## src/rtl/seg_master_pkg.sv

```systemverilog
// Shared types and widths for the Avalon-MM seven-segment digit writer.
package seg_master_pkg;

  localparam int DIGIT_W = 4;
  localparam int ADDR_W  = 3;

  typedef enum logic [1:0] {
    IDLE  = 2'd0,
    SCAN  = 2'd1,
    WRITE = 2'd2,
    DONE  = 2'd3
  } state_t;

endpackage

```

## src/rtl/avalon_seg_master_de1soc.sv

```systemverilog
// Pushes a hex value to a DE1-SoC seven-segment slave one digit per Avalon-MM address,
// optionally skipping digits whose last written value is unchanged.
module avalon_seg_master_de1soc
  import seg_master_pkg::*;
#(
  parameter int DIGITS         = 6,
  parameter int SKIP_UNCHANGED = 1
) (
  input  logic                        clk,
  input  logic                        rst_n,
  input  logic [DIGIT_W*DIGITS-1:0]   value_i,
  input  logic                        valid_i,
  output logic                        ready_o,
  output logic                        done_o,
  output logic [ADDR_W-1:0]           avm_address_o,
  output logic                        avm_write_o,
  output logic [7:0]                  avm_writedata_o,
  input  logic                        avm_waitrequest_i
);

  localparam int                VAL_W    = DIGIT_W * DIGITS;
  localparam logic [ADDR_W-1:0] LAST_IDX = ADDR_W'(DIGITS - 1);

  state_t                 state_q, state_d;
  logic [ADDR_W-1:0]      idx_q;
  logic [VAL_W-1:0]       buf_q;
  logic [VAL_W-1:0]       shadow_q;
  logic                   shadow_valid_q;

  logic                   accept;
  logic                   wr_accept;
  logic                   skip;
  logic                   last_digit;
  logic [DIGIT_W-1:0]     cur_nibble;

  function automatic logic [DIGIT_W-1:0] nibble_at(input logic [VAL_W-1:0] v,
                                                   input logic [ADDR_W-1:0] i);
    return v[i*DIGIT_W +: DIGIT_W];
  endfunction

  assign cur_nibble = nibble_at(buf_q, idx_q);
  assign last_digit = (idx_q == LAST_IDX);
  assign accept     = valid_i && (state_q == IDLE);
  assign wr_accept  = (state_q == WRITE) && !avm_waitrequest_i;
  // Shadow only becomes trustworthy after a full sequence has completed since reset.
  assign skip       = (SKIP_UNCHANGED != 0) && shadow_valid_q &&
                      (cur_nibble == nibble_at(shadow_q, idx_q));

  always_ff @(posedge clk or negedge rst_n) begin
    if (!rst_n) state_q <= IDLE;
    else        state_q <= state_d;
  end

  always_comb begin
    state_d = state_q;
    unique case (state_q)
      IDLE:    if (accept) state_d = SCAN;
      SCAN:    if (!skip) state_d = WRITE;
               else if (last_digit) state_d = DONE;
      WRITE:   if (wr_accept) state_d = last_digit ? DONE : SCAN;
      DONE:    state_d = IDLE;
      default: state_d = IDLE;
    endcase
  end

  always_comb begin
    ready_o         = (state_q == IDLE);
    done_o          = (state_q == DONE);
    avm_write_o     = (state_q == WRITE);
    avm_address_o   = idx_q;
    avm_writedata_o = {4'h0, cur_nibble};
  end

  always_ff @(posedge clk or negedge rst_n) begin
    if (!rst_n) begin
      idx_q          <= '0;
      buf_q          <= '0;
      shadow_q       <= '0;
      shadow_valid_q <= 1'b0;
    end else begin
      unique case (state_q)
        IDLE: if (accept) begin
          buf_q <= value_i;
          idx_q <= '0;
        end
        SCAN: if (skip && !last_digit) idx_q <= idx_q + 1'b1;
        WRITE: if (wr_accept) begin
          shadow_q[idx_q*DIGIT_W +: DIGIT_W] <= cur_nibble;
          if (!last_digit) idx_q <= idx_q + 1'b1;
        end
        DONE: shadow_valid_q <= 1'b1;
        default: ;
      endcase
    end
  end

endmodule

```

## config.mk

```make
export PLATFORM = ihp-sg13g2
export DESIGN_NAME = avalon_seg_master_de1soc
export DESIGN_NICKNAME = d
export VERILOG_FILES = /design/src/rtl/seg_master_pkg.sv /design/src/rtl/avalon_seg_master_de1soc.sv
export SDC_FILE = /design/constraint.sdc
export NUM_CORES = 1
export LEC_CHECK = 0
export ABC_AREA = 0
export BUFFER_PORTS_ARGS = -buffer_cell sg13g2_buf_4
export CORE_MARGIN = 20
export CORE_UTILIZATION = 35
export DETAILED_ROUTE_END_ITERATION = 10
export GPL_TIMING_DRIVEN = 0
export PLACE_DENSITY = 0.65
export SETUP_SLACK_MARGIN = 0.05
export SLEW_MARGIN = 20
export SYNTH_ARGS = -nofsm -noshare
export SYNTH_HDL_FRONTEND = slang
export SYNTH_SLANG_ARGS = --single-unit
```

## constraint.sdc

```tcl
create_clock -name clk -period 1.4 [get_ports clk]
set_input_delay 0.14 -clock clk [delete_from_list [all_inputs] [get_ports clk]]
set_output_delay 0.14 -clock clk [all_outputs]
set_load 0.02 [all_outputs]
```

## Word-level counts from Yosys, hierarchy flattened

Index checks and enable logic that the tools add are counted.

| storage, ports and cells | value |
|---|---|
| register bits | 54 |
| bits in writable memories | 0 |
| output and inout port bits | 14 |
| input bits | 28 |
| memories kept | 0 |
| memory bits (read-only) | 0 |
| word-level logic and storage cells | 45 |
| latch bits | 0 |

| cells by class | value |
|---|---|
| multiplexer cells | 12 |
| bitwise operators | 0 |
| magnitude comparators | 0 |
| $mul | 0 |
| shift operators | 4 |
| equality and inequality tests | 10 |
| reductions and logical operators | 12 |
| add/sub/neg operators | 2 |
| divide/modulo/power cells | 0 |

Operator list:

| operator | number |
|---|---|
| 24-bit by 6-bit indexed part select with 4-bit output | 2 |
| 5-bit negation with 34-bit output | 1 |
| 4-bit by 34-bit variable shift with 24-bit output (first input constant) | 1 |
| 4-bit by 34-bit indexed part select with 24-bit output | 1 |
| 24-bit bitwise mux | 1 |
| 3-bit 2-to-1 mux | 4 |
| 2-bit 2-to-1 mux | 5 |
| 3-bit case mux with 3 select lines | 1 |
| 2-bit case mux with 4 select lines | 1 |
| 5-bit AND reduction | 1 |
| 2-bit == test (second input constant) | 2 |
| 4-bit == test | 1 |
| 1-bit logical AND | 4 |
| 2-bit by 1-bit != test with 1-bit output (second input constant) | 2 |
| 2-bit != test (second input constant) | 2 |
| 2-bit AND reduction | 2 |
| 3-bit by 1-bit adder with 3-bit output (second input constant) | 1 |
| 3-bit == test (second input constant) | 1 |
| 3-bit != test (second input constant) | 1 |
| 3-bit AND reduction | 1 |
| 3-bit nonzero test | 1 |
| 2-bit by 1-bit == test with 1-bit output (second input constant) | 1 |
| 1-bit zero test | 2 |
| 2-bit zero test | 1 |

## Longest topological paths before layout

Gate-level depths: netlist of run 1.

| logic depth | value |
|---|---|
| depth after elaboration | 6 |
| gate-level depth with buffers | 9 |
| mapped depth without buffers | 7 |

## Worst setup path before layout of run 1

Ideal clock, no wire load.

| timing path | value |
|---|---|
| path kind | register to register |
| start | register idx_q[1], in the netlist avm_address_o[1] |
| end | register idx_q[1], in the netlist avm_address_o[1] |
| path slack | -208 ps |
| stages on the path, launching flop included | 9 |
| required time | 1276 ps |
| data arrival time | 1484 ps |
| buffers on the path | 1 |
| library setup time | 124 ps |
| cell sequence | dfrbpq_1 buf_16 and2_1 a21oi_1 o21ai_1 xor2_1 and4_1 a221oi_1 or4_1 |

| on the way | value |
|---|---|
| word-level cells in the longest chain between the ends | 6 |

RTL lines:

| item | line | text |
|---|---|---|
| from (decl) | avalon_seg_master_de1soc.sv:25 | `logic [ADDR_W-1:0] idx_q;` |
| from (signal assigned) | avalon_seg_master_de1soc.sv:86 | `SCAN: if (skip && !last_digit) idx_q <= idx_q + 1'b1;` |
| from (signal assigned) | avalon_seg_master_de1soc.sv:89 | `if (!last_digit) idx_q <= idx_q + 1'b1;` |
| 24-bit by 6-bit indexed part select with 4-bit output | avalon_seg_master_de1soc.sv:38 | `return v[i*DIGIT_W +: DIGIT_W];` |
| named net avm_writedata_o[3] | avalon_seg_master_de1soc.sv:17 | `output logic [7:0] avm_writedata_o,` |
| 4-bit == test | avalon_seg_master_de1soc.sv:47 | `(cur_nibble == nibble_at(shadow_q, idx_q));` |
| 1-bit logical AND | avalon_seg_master_de1soc.sv:46 | `assign skip = (SKIP_UNCHANGED != 0) && shadow_valid_q &&` |
| 1-bit logical AND | avalon_seg_master_de1soc.sv:86 |  |
| 2-bit != test (no line) | - |  |
| 5-bit AND reduction (no line) | - |  |

The timed path passes the listed nets, and every way through them passes these cells. The select of a mux whose other input is x is not followed.
A chain may end at the register's enable or synchronous reset.

## Worst setup path after layout of run 1

| timing path | value |
|---|---|
| start | register idx_q[0], in the netlist avm_address_o[0] |
| end | register idx_q[1], in the netlist avm_address_o[1] |

| on the way | value |
|---|---|
| word-level cells in the longest chain between the ends | 6 |

RTL lines:

| item | line |
|---|---|
| 24-bit by 6-bit indexed part select with 4-bit output | avalon_seg_master_de1soc.sv:38 |
| 4-bit == test | avalon_seg_master_de1soc.sv:47 |
| 1-bit logical AND | avalon_seg_master_de1soc.sv:46 |
| 1-bit logical AND | avalon_seg_master_de1soc.sv:86 |
| 2-bit != test (no line) | - |
| 5-bit AND reduction (no line) | - |

Several ways; a longest one is shown, not always the timed one. The select of a mux whose other input is x is not followed.

==> summary.md, run 1 <==
| Metric | Value |
|---|---|
| Pwr Density | `1092 mW/mm^2` |
| Post-synthesis cell type count | `36` |
| Nets | `386` |
| Hold_ws | `81.76 ps` |
| Initial Utilization | `0.3701` |
| Hold endpoint | `buf_q[19]` |
| Final ANT Viol Nets | `0` |
| R2R Path End | `avm_address_o[1]` |
| Number of global-route vias before repair | `2308` |
| Reg2reg setup slack | `-180 ps` |
| Fraction of layout cells with a size suffix above 1 | `0.2956` |
| Detailed Place HPWL | `7.704 mm` |
| Violated checks | `negative setup slack` |
| Final setup margin | `-176.4 ps` |
| Post-route cell area | `0.006706 mm^2` |
| Mean Syn Cell Area | `20.65 um^2` |
| WL Metal2 | `5.704 mm` |
| Placeable Area | `0.01355 mm^2` |
| Outcome | `finished, violations left` |
| Critical path peak fanout | `4` |
| Number of antenna violations at the first check in global routing | `0` |
| Metal4 wire length | `341 um` |
| TritonCTS clock tree | `done` |
| Skew-Pair Late Insertion Delay | `240 ps` |
| Max_cap viols | `0` |
| Worst r2r src | `avm_address_o[0]` |
| Die Area | `0.02551 mm^2` |
| Clk root buf | `buf_4` |
| CP endpoint kind | `register` |
| Main synth FF type | `dfrbpq_1` |
| Layout overhead on the synthesized area | `33.67%` |
| Crit path DAT | `1690 ps` |
| RePlAce Congestion | `0.5046` |
| Min-Delay Path Class | `in -> reg` |
| H-Tree Depth | `3` |
| Commonest non-fill, non-tap cell in the layout | `dfrbpq_1` |
| Netlist Area Pre-Place | `0.005017 mm^2` |
| Ys Warns | `1` |
| Sum Neg Setup Slack | `-636.6 ps` |
| Total GRT Usage | `0.05754` |
| Slew HR | `0.8979` |
| WL/cell | `30.29 um` |
| Commonest cells after routing, fill and taps aside | `dfrbpq_1 (51), buf_4 (49), mux2_1 (48), buf_1 (48), o21ai_1 (17)` |
| DRC violations left | `0` |
| CP Data Required Time | `1520 ps` |
| First-pass GRT wire length | `16.44 mm` |
| Drt pass-1 iters | `4` |
| Utilization after layout | `0.4948` |
| Max-fanout violation count | `0` |
| Final setup viols | `8` |
| Hold Path Stages | `2` |
| Final Cycle Share | `1.126` |
| CP top delay family | `simple AND/OR/NAND/NOR gates` |
| Final WL | `10.96 mm` |
| Placed Area | `0.005719 mm^2` |
| Critical-path cell list | `buf_16 -> buf_16 -> buf_1 -> or2_1 -> o21ai_1 -> a22oi_1 -> o21ai_1 -> and4_1 -> a221oi_1 -> or4_1` |
| Slew Viols, Final | `0` |
| Largest net degree at the start of global routing | `9` |
| CTS buffer count | `9` |
| Fmax | `634.3 MHz` |
| Crit-path max cell delay | `220 ps` |
| Clk buf depth | `2` |
| Grt ovf | `0` |
| Worst VDD drop | `11.28 mV` |
| Crit Path Class | `reg -> reg` |
| Critical-path top delay cell | `dfrbpq_2` |
| CTS clock-pin slew for the worst setup and hold paths | `50 ps` |
| Chip width | `159.7 um` |
| Metal3 WL | `4.901 mm` |
| Final hold violation count | `0` |
| Port Buffer Count | `37` |
| Worst Tran Pin Value | `256.0 ps` |
| Num tapcells | `0` |
| Leakage | `484.3 nW` |
| DR top layer | `Metal5` |
| Cell Rows | `30` |
| DR iter-0 viols | `122` |
| Reg2Reg Depth | `10` |
| Clock Skew | `6.490 ps` |
| Pwr Total | `7.322 mW` |
| Post-DR vias/cell | `6.290` |
| Flops & latches, synth | `54` |
| Clk sink count | `54` |
| # IOs | `42` |
| Diode count | `0` |
| Hold Crit Start | `value_i[19]` |
| Register area share after synthesis | `0.5273` |
| DR vias | `2277` |
| Worst setup SP type | `register` |
| Post-synthesis cell count | `243` |
| Hold buffers post-CTS | `0` |
| Final Critical Period | `1576 ps` |
| RSZ-0062 raised after global routing | `true` |
| CP bufs+invs | `3` |
| Die span in y | `159.7 um` |
[logic make-up (layout without fill, tap and decap cells)]
family,Yosys count,after routing,share of synthesized area
buffers and inverters,22,138,0.05063
muxes,51,51,0.1964
DFF,54,54,0.5273
AOI/OAI and AO/OA,42,42,0.08351
and+or+nand+nor,71,71,0.1349
other,1,4,0.001447
xor gates and xnor gates,2,2,0.005787
[worst max path at each step]
stage,start,endpoint,slack [ps],cells after the start
after floorplan,avm_address_o[1],avm_address_o[1],-80,8
after global routing,avm_address_o[1],avm_address_o[2],-250,12
after global placement,avm_address_o[0],avm_address_o[1],-260,8
after detailed placement,avm_address_o[0],avm_address_o[1],-820,12
after CTS,avm_address_o[0],avm_address_o[1],-220,11
final,avm_address_o[0],avm_address_o[1],-180,10
[report_power, final]
group / switching, mW / internal (mW)
Sequential: 0.329 / 3.04
Clock: 0.339 / 0.273
Combinational: 1.41 / 1.93
[routing by layer]
metal,global-route usage,up-vias
Metal5,0,-
Metal4,0.0008817,2
Metal3,0.09415,62
Metal2,0.1405,1066
Metal1,-,1147
[what timing repair did]
item                                    in CTS  in global routing
hold endpoints to repair                     0                  0
resized for setup                           48                 16
pin swaps                                   24                 28
endpoints found under the setup margin      49                 47
cloned                                       0                  0
setup buffers                               45                 12
[synth_stat cells (all sizes together) (6+ instances only)]
| cell type | count | area, um^2 |
|---|---|---|
| nand2 | 7 | 50.80 |
| nand2b | 6 | 59.88 |
| nor3 | 7 | 70.76 |
| o21ai | 17 | 154.2 |
| and2 | 7 | 63.50 |
| mux2 | 48 | 870.9 |
| dfrbpq | 54 | 2645 |
| nor2 | 13 | 94.35 |
| a21oi | 15 | 141.5 |
| nor2b | 11 | 103.4 |
| inv | 8 | 48.99 |
| buf | 14 | 205.0 |
[per-stage QoR]
step,setup slack [ps],cells
floorplan,-82.29,246
global placement,-263.7,283
detailed placement,-815.5,302
CTS,-215.6,358
global route,-253.5,362
finish,-176.4,362
[registers in the layout (all words and copies together), names as in the netlist]
name and flops:
state_q 2, shadow_valid_q 1, buf_q 24, shadow_q 24, avm_address_o 3
[area by class of cell]
cell class / instances / area [um^2]
sequential: 54 / 2651
inverter: 8 / 58.06
buffer: 13 / 228.6
fill: 747 / 6848
timing repair buffer: 102 / 1374
clock inverter: 2 / 10.89
tie: 4 / 29.03
clock buffer: 13 / 159.7
multi-input combinational: 166 / 2195
Note: power is estimated with default switching activity, not from simulation.
==> inputs of run 2 (changes only) <==
- CTS_BUF_LIST: unset -> sg13g2_buf_4 sg13g2_buf_8
- SKIP_LAST_GASP: unset -> 1
==> summary.md, run 2 (synthesis gave the netlist of run 1 again) <==
| Metric | Value |
|---|---|
| Placeable Area | `0.01355 mm^2 (unchanged)` |
| DR iter-0 viols | `116 (was 122)` |
| Fmax | `635.5 MHz (was 634.3 MHz)` |
| Commonest cells after routing, fill and taps aside | `dfrbpq_1 (51), buf_4 (49), mux2_1 (48) (was dfrbpq_1 (51), buf_4 (49), mux2_1 (48), buf_1 (48), o21ai_1 (17))` |
| Max-fanout violation count | `0 (unchanged)` |
| WL/cell | `30.06 um (was 30.29 um)` |
| Worst Tran Pin Value | `249.1 ps (was 256.0 ps)` |
| Number of global-route vias before repair | `2299 (was 2308)` |
| # IOs | `42 (unchanged)` |
| Final Critical Period | `1574 ps (was 1576 ps)` |
| DR vias | `2251 (was 2277)` |
| Drt pass-1 iters | `4 (unchanged)` |
| Nets | `386 (unchanged)` |
| Utilization after layout | `0.4944 (was 0.4948)` |
| Die Area | `0.02551 mm^2 (unchanged)` |
| Final ANT Viol Nets | `0 (unchanged)` |
| First-pass GRT wire length | `16.34 mm (was 16.44 mm)` |
| CTS clock-pin slew for the worst setup and hold paths | `50 ps (about the same)` |
| Crit Path Class | `reg -> reg (unchanged)` |
| Detailed Place HPWL | `7.704 mm (unchanged)` |
| CP Data Required Time | `1520 ps (about the same)` |
| CP endpoint kind | `register (unchanged)` |
| Cell Rows | `30 (unchanged)` |
| DRC violations left | `0 (unchanged)` |
| Worst setup SP type | `register (unchanged)` |
| Violated checks | `negative setup slack (unchanged)` |
| Crit path DAT | `1690 ps (about the same)` |
| Clk root buf | `buf_4 (unchanged)` |
| Min-Delay Path Class | `in -> reg (unchanged)` |
| Largest net degree at the start of global routing | `9 (unchanged)` |
| Num tapcells | `0 (unchanged)` |
| Final setup margin | `-173.6 ps (was -176.4 ps)` |
| Final WL | `10.88 mm (was 10.96 mm)` |
| Max_cap viols | `0 (unchanged)` |
| H-Tree Depth | `3 (unchanged)` |
| Clock Skew | `6.803 ps (was 6.490 ps)` |
| RePlAce Congestion | `0.5046 (unchanged)` |
| Port Buffer Count | `37 (unchanged)` |
| Critical path peak fanout | `8 (was 4)` |
| CTS buffer count | `9 (unchanged)` |
| Final setup viols | `7 (was 8)` |
| Fraction of layout cells with a size suffix above 1 | `0.2983 (was 0.2956)` |
| Final Cycle Share | `1.124 (was 1.126)` |
| Grt ovf | `0 (unchanged)` |
| Pwr Density | `1085 mW/mm^2 (was 1092 mW/mm^2)` |
| Fillers | `748 (was 747)` |
| RSZ-0062 raised after global routing | `true (unchanged)` |
| Initial Utilization | `0.3701 (unchanged)` |
| Number of antenna violations at the first check in global routing | `0 (unchanged)` |
| Clk sink count | `54 (unchanged)` |
| Worst VDD drop | `11.31 mV (was 11.28 mV)` |
| Outcome | `finished, violations left (unchanged)` |
| TritonCTS clock tree | `done (unchanged)` |
| Post-DR vias/cell | `6.218 (was 6.290)` |
| Hold_ws | `80.72 ps (was 81.76 ps)` |
| Skew-Pair Late Insertion Delay | `240 ps (about the same)` |
| Diode count | `0 (unchanged)` |
| Chip width | `159.7 um (unchanged)` |
| Slew Viols, Final | `0 (unchanged)` |
| Slew HR | `0.9007 (was 0.8979)` |
| Final hold violation count | `0 (unchanged)` |
| Die span in y | `159.7 um (unchanged)` |
| Commonest non-fill, non-tap cell in the layout | `dfrbpq_1 (unchanged)` |
| Dpl ws | `-815.5 ps (unchanged)` |
| Layout overhead on the synthesized area | `33.56% (was 33.67%)` |
| Clk buf depth | `2 (unchanged)` |
| Leakage | `484.6 nW (was 484.3 nW)` |
| Total GRT Usage | `0.05731 (was 0.05754)` |
-- run 2: cell types whose count changed in the layout (fill, tap and decap cells not counted), sizes merged --
cell,delta
buf,-4
inv,+4
-- run 2: path summary, 6_finish.rpt --
kind                       slack, ps                to              from  cells past startpoint
setup / recovery                -170  avm_address_o[1]  avm_address_o[0]                     11
hold / removal                    80         buf_q[19]       value_i[19]                      2
setup reg to reg                -170  avm_address_o[1]  avm_address_o[0]                     11
hold reg to reg                  320    shadow_valid_q    shadow_valid_q                      1
max in group asynchronous        470       shadow_q[4]             rst_n                      5
min in group asynchronous        270        state_q[0]             rst_n                      2
-- run 2: layer usage --
metal / wire length, um / track usage / vias up
Metal3: 4916 / 0.09388 / 84
Metal1: - / - / 1148
Metal4: 582 / 0.0008817 / 2
Metal2: 5365 / 0.1398 / 1017
Metal5: 17 / 0 / -
-- run 2: layout make-up --
type	count	area, um^2	share of cell area
sequential	54	2651	0.3956
multi-input combinational	166	2195	0.3276
timing repair buffer	102	1375	0.2053
buffer	13	228.6	0.03412
clock buffer	9	130.6	0.01950
inverter	8	58.06	0.008665
clock inverter	6	32.66	0.004874
tie	4	29.03	0.004333
-- run 2: power breakdown --
group | internal [mW] | switching [mW]
clock network | 0.250 | 0.342
logic | 1.93 | 1.38
registers | 3.04 | 0.322
-- run 2: repair_timing --
| action | 4_1_cts | 5_1_grt |
|---|---|---|
| gates cloned | 0 | 0 |
| hold buffers | 0 | 0 |
| endpoints found under the setup margin | 49 | 48 |
| setup buffers | 45 | 12 |
| pin swaps | 22 | 30 |
| gates resized for setup | 45 | 20 |
-- run 2: through the flow --
| step | TNS [ps] | cells | cell area, um^2 | power [mW] |
|---|---|---|---|---|
| 2_1_floorplan | -211.8 | 246 | 5044 | 4.975 |
| 3_3_place_gp | -2233 | 283 | 5581 | 5.689 |
| 3_5_place_dp | -15890 | 302 | 5719 | 5.793 |
| 4_1_cts | -1313 | 358 | 6526 | 7.081 |
| 5_1_grt | -1481 | 362 | 6701 | 7.669 |
| 6_report | -603.7 | 362 | 6701 | 7.269 |
-- run 2: critical path, cell delays in order, from the launching register on --
cell      delay (ps)
dfrbpq_2         220
buf_16            90
buf_16            70
buf_16            70
buf_1             80
nor2_2            80
a22oi_1           70
o21ai_1           90
xor2_1           190
and4_1           200
a221oi_1          90
or4_1            210
==> inputs of run 3 (changes only) <==
- ABC_AREA: 0 -> 1
- GPL_ROUTABILITY_DRIVEN: unset -> 0
- PLACE_DENSITY: 0.65 -> 0.63
- clock period: 1.4 -> 1.75 ns (I/O delays scaled with it)
==> summary.md, run 3 <==
| Metric | Value |
|---|---|
| Outcome | `complete, no violations (was finished, violations left)` |
| R2R Path End | `avm_address_o[2] (was avm_address_o[1])` |
| Hold buffers post-CTS | `0 (unchanged)` |
| Layout overhead on the synthesized area | `20.82% (was 33.56%)` |
| Worst VDD drop | `10.98 mV (was 11.31 mV)` |
| Initial Utilization | `0.3665 (was 0.3701)` |
| Leakage | `525.2 nW (was 484.6 nW)` |
| Number of antenna violations at the first check in global routing | `0 (unchanged)` |
| CP endpoint kind | `register (unchanged)` |
| Detailed Place HPWL | `8.206 mm (was 7.704 mm)` |
| CTS clock-pin slew for the worst setup and hold paths | `50 ps (about the same)` |
| Worst r2r src | `avm_address_o[2] (was avm_address_o[0])` |
| Diode count | `0 (unchanged)` |
| Die span in y | `162.3 um (was 159.7 um)` |
| Fraction of layout cells with a size suffix above 1 | `0.2091 (was 0.2983)` |
| Gate power share | `0.426 (was 0.455)` |
| Mean Syn Cell Area | `14.83 um^2 (was 20.65 um^2)` |
| DRC violations left | `0 (unchanged)` |
| Final WL | `10.70 mm (was 10.88 mm)` |
| Cell Rows | `31 (was 30)` |
| CP Data Required Time | `1870 ps (was 1520 ps)` |
| WL/cell | `24.31 um (was 30.06 um)` |
| Drt pass-1 iters | `4 (unchanged)` |
| Dpl ws | `-123.8 ps (was -815.5 ps)` |
| Clk buf depth | `2 (unchanged)` |
| Register area share after synthesis | `0.5052 (was 0.5273)` |
| Max_cap viols | `0 (unchanged)` |
| Placed Area | `0.005926 mm^2 (was 0.005719 mm^2)` |
| Final Critical Period | `1632 ps (was 1574 ps)` |
| Ys Warns | `1 (unchanged)` |
| Reg2reg setup slack | `120 ps (was -170 ps)` |
| H-Tree Depth | `3 (unchanged)` |
| # IOs | `42 (unchanged)` |
| Placeable Area | `0.01429 mm^2 (was 0.01355 mm^2)` |
| Final Cycle Share | `0.9323 (was 1.124)` |
| Net Sw Frac | `0.3187 (was 0.2813)` |
| Number of global-route vias before repair | `2474 (was 2299)` |
| Netlist Area Pre-Place | `0.005236 mm^2 (was 0.005017 mm^2)` |
| Hold Crit Start | `value_i[19] (unchanged)` |
| CTS buffer count | `9 (unchanged)` |
| Post-synthesis cell type count | `23 (was 36)` |
| Top post-synthesis cells by area | `dfrbpq_1 (51%), nand2_1 (11%), mux2_1 (6.2%), nor2_1 (6.2%), a21oi_1 (5.7%) (was dfrbpq_1 (53%), mux2_1 (17%), o21ai_1 (3.1%), a21oi_1 (2.5%), mux4_1 (2.3%))` |
| Worst setup SP type | `register (unchanged)` |
| Post-route cell area | `0.006327 mm^2 (was 0.006701 mm^2)` |
| Reg2Reg Depth | `18 (was 11)` |
| First-pass GRT wire length | `15.89 mm (was 16.34 mm)` |
| Count leader, synth | `nand2_1 (was dfrbpq_1)` |
| Commonest cells after routing, fill and taps aside | `nand2_1 (73), buf_4 (51), dfrbpq_1 (51) (was dfrbpq_1 (51), buf_4 (49), mux2_1 (48))` |
| Crit path DAT | `1750 ps (was 1690 ps)` |
| Final setup viols | `0 (was 7)` |
| Port Buffer Count | `37 (unchanged)` |
| Nets | `468 (was 386)` |
| Critical path peak fanout | `8 (unchanged)` |
| Num tapcells | `0 (unchanged)` |
| Pint | `3.602 mW (was 5.224 mW)` |
| Clock network fraction of design power | `0.087 (was 0.082)` |
| Sum Neg Setup Slack | `0 ps (was -603.7 ps)` |
| Reg power frac | `0.487 (was 0.463)` |
| Skew-Pair Late Insertion Delay | `240 ps (about the same)` |
| Final ANT Viol Nets | `0 (unchanged)` |
| Largest net degree at the start of global routing | `9 (unchanged)` |
| Clk sink count | `54 (unchanged)` |
| Slew HR | `0.8118 (was 0.9007)` |
| Area leader, netlist | `dfrbpq_1 (unchanged)` |
| Post-synthesis cell count | `353 (was 243)` |
| Total GRT Usage | `0.05432 (was 0.05731)` |
| P_sw | `1.685 mW (was 2.045 mW)` |
| Clk root buf | `buf_4 (unchanged)` |
| Clock Skew | `6.841 ps (was 6.803 ps)` |
| Final setup margin | `118.5 ps (was -173.6 ps)` |
| Die Area | `0.02635 mm^2 (was 0.02551 mm^2)` |
| Pwr Density | `835.7 mW/mm^2 (was 1085 mW/mm^2)` |
| Crit path capture | `avm_address_o[2] (was avm_address_o[1])` |
| Max-fanout violation count | `0 (unchanged)` |
| Min-Delay Path Class | `in -> reg (unchanged)` |
| Post-DR vias/cell | `5.766 (was 6.218)` |
| Area share of the largest cell type after synthesis | `0.5052 (was 0.5273)` |
| Worst Tran Pin Value | `472.0 ps (was 249.1 ps)` |
| TritonCTS clock tree | `done (unchanged)` |
| Chip width | `162.3 um (was 159.7 um)` |
| Final hold violation count | `0 (unchanged)` |
| CP startpoint | `avm_address_o[2] (was avm_address_o[0])` |
| Flops & latches, synth | `54 (unchanged)` |
| Slew Viols, Final | `0 (unchanged)` |
| Pwr Total | `5.287 mW (was 7.269 mW)` |
| DR iter-0 viols | `185 (was 116)` |
| Main synth FF type | `dfrbpq_1 (unchanged)` |
| Commonest non-fill, non-tap cell in the layout | `nand2_1 (was dfrbpq_1)` |
| DR vias | `2537 (was 2251)` |
| Crit Path Class | `reg -> reg (unchanged)` |
| Grt ovf | `0 (unchanged)` |
| Fillers | `905 (was 748)` |
| Top cells by count, synth | `nand2_1 (77), dfrbpq_1 (54), nor2_1 (45) (was dfrbpq_1 (54), mux2_1 (48), o21ai_1 (17))` |
| Fmax | `612.9 MHz (was 635.5 MHz)` |
-- run 3: cell types whose count changed after synthesis, moves of 7 or more --
cell     delta
nand2_1    +70
nor2_1     +32
inv_1      +31
mux2_1     -30
a21oi_1    +19
nand3_1    +13
and2_1      -7
nand2_2     +7
-- run 3: kinds of logic after synthesis --
| logic type | Yosys count | synth area share |
|---|---|---|
| DFF | 54 | 0.5052 |
| AOI/OAI and AO/OA | 52 | 0.09111 |
| xor gates and xnor gates | 2 | 0.005544 |
| buffers and inverters | 53 | 0.07069 |
| muxes | 18 | 0.06237 |
| other | 1 | 0.001386 |
| and+or+nand+nor | 173 | 0.2637 |
-- run 3: worst min-delay path by stage --
| stage | slack [ps] | depth (start not counted) | endpoint |
|---|---|---|---|
| 2_1_floorplan | 270 | 0 | avm_address_o[0] |
| 3_3_place_gp | 280 | 2 | shadow_q[17] |
| 3_5_place_dp | 280 | 2 | shadow_q[18] |
| 4_1_cts | 100 | 3 | buf_q[19] |
| 5_1_grt | 90 | 3 | buf_q[17] |
| 6_report | 110 | 3 | buf_q[19] |
-- run 3: power by group through the flow --
stage / clock (mW) / combinational [mW] / sequential, mW
floorplan: 0 / 1.38 / 2.55
CTS: 0.478 / 2.04 / 2.58
global route: 0.514 / 2.48 / 2.61
global placement: 0 / 1.95 / 2.59
detailed placement: 0 / 2.00 / 2.60
finish: 0.462 / 2.25 / 2.57
-- run 3: critical path, cell delays in order, from the launching register on --
cell and delay [ps]:
dfrbpq_2 200, buf_8 80, buf_4 100, inv_2 50, buf_4 100, buf_8 80, a21oi_1 60, nor2_1 70
nand2_1 90, a21oi_1 100, nand2_1 70, nand2_1 50, nand2_2 60, nor2b_2 60, nand3_1 100, nand2_2 80
nand2_2 70, nand2_1 40, nand2_1 60
-- run 3: final cells by class --
type | instances | area [um^2] | area share
tie | 4 | 29.03 | 0.004588
buffer | 12 | 141.5 | 0.02237
clock buffer | 9 | 130.6 | 0.02065
inverter | 41 | 235.9 | 0.03728
multi-input combinational | 245 | 2277 | 0.3599
timing repair buffer | 73 | 851.0 | 0.1345
clock inverter | 2 | 10.89 | 0.001721
sequential | 54 | 2651 | 0.4190
-- run 3: metrics by stage --
stage          hold WS (ps)  std cells    util
2_1_floorplan         268.0        356       -
3_3_place_gp          279.7        393  0.4056
3_5_place_dp          283.5        411  0.4148
4_1_cts               96.63        426  0.4291
5_1_grt               92.40        440  0.4429
6_report              108.0        440  0.4429
-- run 3: per-layer routing --
metal   global-route usage  wire length (um)  vias up
Metal1                   -                 -     1331
Metal2              0.1360              5610     1124
Metal3             0.08715              4643       82
Metal4                   0               444        0
Metal5                   0                 0        -
-- run 3: repair_timing --
item | 4_1_cts | 5_1_grt
endpoints found under the setup margin | 6 | 4
pin swaps | 1 | 8
resized for setup | 10 | 22
setup buffers | 4 | 14
hold endpoints to repair | 0 | 0
